`config.mk`:
```
export PLATFORM = ihp-sg13g2
export DESIGN_NAME = sd_seq_gen
export DESIGN_NICKNAME = d
export VERILOG_FILES = /design/src/rtl/sd_seq_gen_pkg.sv /design/src/rtl/sd_lfsr16.sv /design/src/rtl/sd_seq_gen.sv
export SDC_FILE = /design/constraint.sdc
export NUM_CORES = 1
export LEC_CHECK = 0
export BUFFER_PORTS_ARGS = -buffer_cell sg13g2_buf_2
export CORE_MARGIN = 18
export CORE_UTILIZATION = 39
export DETAILED_ROUTE_END_ITERATION = 10
export GPL_TIMING_DRIVEN = 0
export PLACE_DENSITY_LB_ADDON = 0.2
export SETUP_SLACK_MARGIN = 0.3
export SYNTH_ARGS = -nofsm -noshare
export SYNTH_HDL_FRONTEND = slang
export SYNTH_SLANG_ARGS = --single-unit
```
`constraint.sdc`:
```
create_clock -name clk -period 2.2 [get_ports clk]
set_input_delay 0.44 -clock clk [delete_from_list [all_inputs] [get_ports clk]]
set_output_delay 0.44 -clock clk [all_outputs]
set_load 0.01 [all_outputs]
```
`src/rtl/sd_seq_gen_pkg.sv`:
```
// Shared constants for the sd_seq_gen sequence producer: FSM state encoding
// and the 16-bit Fibonacci LFSR parameters used by the SD_SEQ_GEN_LFSR_EN build.
package sd_seq_gen_pkg;

  typedef logic [1:0] state_t;

  localparam state_t ST_IDLE = 2'd0;
  localparam state_t ST_RUN  = 2'd1;
  localparam state_t ST_DONE = 2'd2;

  localparam logic [15:0] LFSR_SEED = 16'hACE1;
  // Taps 16,14,13,11 expressed for a right-shifting register (bits 0,2,3,5).
  localparam logic [15:0] LFSR_TAPS = 16'h002D;

  function automatic logic [15:0] lfsr_next(input logic [15:0] s);
    return {^(s & LFSR_TAPS), s[15:1]};
  endfunction

endpackage

```
`src/rtl/sd_lfsr16.sv`:
```
// 16-bit Fibonacci LFSR, stepped once per enable; used as the srdy throttle
// source when SD_SEQ_GEN_LFSR_EN is defined.
module sd_lfsr16
  import sd_seq_gen_pkg::*;
(
  input  logic        clk,
  input  logic        reset,
  input  logic        en,
  output logic [15:0] state
);

  always_ff @(posedge clk or negedge reset) begin
    if (!reset) begin
      state <= LFSR_SEED;
    end else if (en) begin
      state <= lfsr_next(state);
    end
  end

endmodule

```
`src/rtl/sd_seq_gen.sv`:
```
// Incrementing-sequence producer with a pattern-throttled srdy/drdy output.
// Define SD_SEQ_GEN_LFSR_EN to throttle from an internal LFSR instead of srdy_pat.
//
// Handshake: p_srdy/p_drdy valid/ready. A transfer happens on a rising clk
// edge where p_srdy & p_drdy; once p_srdy is raised it and p_data are held
// until that transfer (no retraction).
module sd_seq_gen
  import sd_seq_gen_pkg::*;
#(
  parameter int width   = 8,
  parameter int pat_dep = 8
) (
  input  logic               clk,
  input  logic               reset,
  input  logic               gen_en,
  input  logic [15:0]        gen_count,
  input  logic [width-1:0]   seed,
  input  logic [pat_dep-1:0] srdy_pat,
  output logic               p_srdy,
  input  logic               p_drdy,
  output logic [width-1:0]   p_data,
  output logic [15:0]        sent_cnt,
  output logic               done,
  output logic [1:0]         state_dbg
);

  localparam int PTR_W = (pat_dep > 1) ? $clog2(pat_dep) : 1;
  localparam logic [PTR_W-1:0] PTR_LAST = PTR_W'(pat_dep - 1);

  state_t           state;
  logic [PTR_W-1:0] ptr;
  logic [15:0]      count_q;
  logic             xfer;
  logic             advance;
  logic             last_item;
  logic             pat_step;
  logic             throttle;
  logic [15:0]      sent_inc;

  always_comb begin
    xfer      = p_srdy & p_drdy;
    advance   = (state == ST_RUN) && (!p_srdy || xfer);
    sent_inc  = sent_cnt + 16'd1;
    last_item = xfer && (count_q != 16'd0) && (sent_inc == count_q);
    // A pattern position is consumed only when a new srdy decision is taken.
    pat_step  = advance && gen_en && !last_item;
  end

`ifdef SD_SEQ_GEN_LFSR_EN
  logic [15:0] lfsr_state;

  sd_lfsr16 u_lfsr (
    .clk   (clk),
    .reset (reset),
    .en    (pat_step),
    .state (lfsr_state)
  );

  assign throttle = lfsr_state[0];
`else
  assign throttle = srdy_pat[ptr];
`endif

  always_ff @(posedge clk or negedge reset) begin
    if (!reset) begin
      state    <= ST_IDLE;
      p_srdy   <= 1'b0;
      p_data   <= '0;
      sent_cnt <= '0;
      done     <= 1'b0;
      ptr      <= '0;
      count_q  <= '0;
    end else begin
      case (state)
        ST_IDLE: begin
          p_srdy <= 1'b0;
          if (gen_en) begin
            state    <= ST_RUN;
            p_data   <= seed;
            sent_cnt <= '0;
            ptr      <= '0;
            count_q  <= gen_count;
            done     <= 1'b0;
          end
        end

        ST_RUN: begin
          if (xfer) begin
            p_data   <= p_data + 1'b1;
            sent_cnt <= sent_inc;
          end
          if (last_item) begin
            state  <= ST_DONE;
            p_srdy <= 1'b0;
            done   <= 1'b1;
          end else if (advance) begin
            if (!gen_en) begin
              state  <= ST_IDLE;
              p_srdy <= 1'b0;
            end else begin
              p_srdy <= throttle;
              ptr    <= (ptr == PTR_LAST) ? '0 : ptr + 1'b1;
            end
          end
        end

        ST_DONE: begin
          p_srdy <= 1'b0;
          if (!gen_en) begin
            state <= ST_IDLE;
            done  <= 1'b0;
          end
        end

        default: begin
          state  <= ST_IDLE;
          p_srdy <= 1'b0;
          done   <= 1'b0;
        end
      endcase
    end
  end

  assign state_dbg = state;

endmodule

```
==> flow_summary.ini <==
[cts]
clkTransAtPathRegs_ns = 0.05
tritoncts = done
h-tree-depth = 3
clk_path_buf_depth = 2
root_buffer = buf_4
cts_inserted_buffers = 9
cts.sinks = 47
insertion_delay_ns = 0.24

[layout]
finalInstanceArea_um2 = 6320
final_cell_mix = 70 x buf_2, 47 x o21ai_1, 44 x dfrbpq_1
nNetsFinal = 475
fin_util_pct = 48.4
ff_latch_area_um2 = 2310
antenna_cells = 0
multiInputGateArea_um2 = 2680
final_common_cell = buf_2
fillers = 793
drive_gt1_share_pct = 23.5
synthToLayoutAreaGrowth_pct = 21.4
instances_no_fill = 438

[worst_setup_path]
critPathLaunch = sent_cnt[0]
endpoint_kind = register
worst-path-max-fanout = 5
worstReg2RegStart = sent_cnt[0]
path_class = reg2reg
required_ns = 2.30
startpoint_type = register
arrival_ns = 1.95

[yosys]
seq_area_frac_synth_pct = 44.2
syn_avg_cell_area_um2 = 16.1
synthDistinctLibCells = 34
synth_ff_type = dfrbpq_1
synth-seq-cells = 47
syn_nets = 360
syn_inst = 324
synthesis.area_um2 = 5210
yosys_warnings = 1

[sta]
setup_tns_ns = 0
slew_headroom_pct = 89.8
worstMarginPinSlew_ns = 0.256
setup_viol = 0
finalMaxSlewViolations = 0
grt_setup_unrepaired = yes
worst_clock_skew_ns = 0.00818
finalHoldViolCount = 0
period_share_pct = 84.1
layout_min_cycle_time_ns = 1.85
whs_ns = 0.307
fmax_ghz = 0.541
drv_fanout = 0

[floorplanning]
ioPinCount = 64
die_w_um = 152
rows = 30
initial_core_util_pct = 39.9
die-area_um2 = 23000
tap_cells = 0
core-area_um2 = 13100
fp.dieH_um = 152

[power_and_ir_drop]
p_int_uw = 1720
p_seq_share_pct = 64.0
ir_worst_vdd_v = 0.00252
combinationalPowerShare_pct = 20.5
p_switching_uw = 504
clkPwrFrac_pct = 15.6
power.density_nw_per_um2 = 352
power.leakage_uw = 0.451
p_sw_share_pct = 22.7

[global_route]
grt_usage_pct = 7.24
grt_use_metal2_pct = 19.1
grt_max_degree = 9
use_metal3_pct = 10.9
metal4_usage_pct = 0
antenna_found_initial = 0
busiest_layer = Metal2
grt_pass1_vias = 2686
grt_first_pass_wirelength_um = 18800
overflow = 0

[route]
ant_nets = 0
vias_per_cell = 6.35
first_pass_iters = 4
wl_per_cell_um = 27.9
dr.first_iter.drc_count = 169
drcViolationCount = 0
vias = 2780
drt_wl_total_um = 12200

[place]
gp_congestion = 0.475
dp_hpwl_um = 9300
dp_cells = 413
io_buffers = 63
placed_area_um2 = 5970

[run_status]
outcome = finished, final reports clean

[hold_path]
hp-class = reg2reg
hold_start = p_data[5]

[flow_run]
drv_cap = 0
==> through the flow <==
| step | worst slack (ns) | power (uW) |
|---|---|---|
| after global placement | 0.225 | 1830 |
| after global routing | 0.236 | 2340 |
| after detailed placement | -0.0336 | 1860 |
| final | 0.351 | 2230 |
| after floorplan | 0.570 | 1680 |
| after CTS | 0.314 | 2220 |
==> synthesized netlist by cell type, drive strengths merged (8+ instances only) <==
master / instances / share of area, %
dfrbpq: 47 / 44
xnor2: 9 / 2.5
nor4: 9 / 2.1
xor2: 8 / 2.2
nor2: 19 / 2.7
o21ai: 47 / 8.2
and2: 8 / 1.4
inv: 13 / 1.4
nand2b: 10 / 1.7
a21oi: 19 / 3.3
buf: 15 / 3.5
nor3: 8 / 1.4
nand3: 15 / 2.6
nand2: 32 / 4.5
mux2: 20 / 7.0
nand4: 9 / 1.9
==> flip-flops by register name, indices dropped and copies added (netlist names) <==
register and flops:
count_q 16, sent_cnt 16, p_data 8, ptr 3
state_dbg 2, done 1, p_srdy 1
==> layer usage <==
metal   part of all wire, %  vias up  wire length [um]
Metal3                   42       96              5150
Metal5                 0.55        -                67
Metal4                  4.4        7               537
Metal2                   53     1253              6450
Metal1                    -     1424                 -
==> power by group through the flow <==
stage / clock network (uW) / registers [uW] / logic [uW]
floorplan: 0 / 1430 / 256
global placement: 0 / 1430 / 401
detailed placement: 0 / 1440 / 424
CTS: 362 / 1420 / 431
global route: 396 / 1440 / 507
finish: 347 / 1420 / 455
==> repair_timing <==
action,in CTS,in global routing
hold endpoints to repair,0,0
hold buffers,0,0
resized for setup,7,13
setup buffers,2,13
pin swaps,3,11
setup endpoints to repair,7,11
==> cells by family (layout without fill, tap and decap cells) <==
group,Yosys count,after routing,synth area share (%)
AND/OR/NAND/NOR,131,131,23.2
AO/OA/AOI/OAI,79,79,14.5
flip-flops,47,47,44.2
buffers and inverters,28,142,4.84
multiplexers,22,22,8.46
XOR/XNOR,17,17,4.74
==> critical path, cell delays in order, from the launching register on <==
cell and delay, ns:
dfrbpq_2 0.20, buf_8 0.07, buf_16 0.06, nand3_1 0.06, buf_4 0.10, buf_8 0.08, buf_1 0.09, nor3_2 0.12
mux2_1 0.19, or3_1 0.15, or4_1 0.19, o21ai_1 0.18, a21oi_1 0.11, o21ai_1 0.11
==> worst paths after layout <==
kind                                end  slack, ns  cells past startpoint
hold reg to reg               p_data[5]       0.31                      2
hold / removal                p_data[5]       0.31                      2
max in group asynchronous    count_q[4]       1.28                      3
setup reg to reg                 ptr[0]       0.35                     13
setup / recovery                 ptr[0]       0.35                     13
min in group asynchronous  sent_cnt[14]       0.60                      2
==> final cells by class <==
type	count	share of cell area, %
multi-input combinational	249	42.4
sequential	47	36.5
timing repair buffer	104	14.9
buffer	15	2.87
clock buffer	9	2.07
inverter	13	1.12
clock inverter	1	0.0861
(Power assumes the default switching activity.)
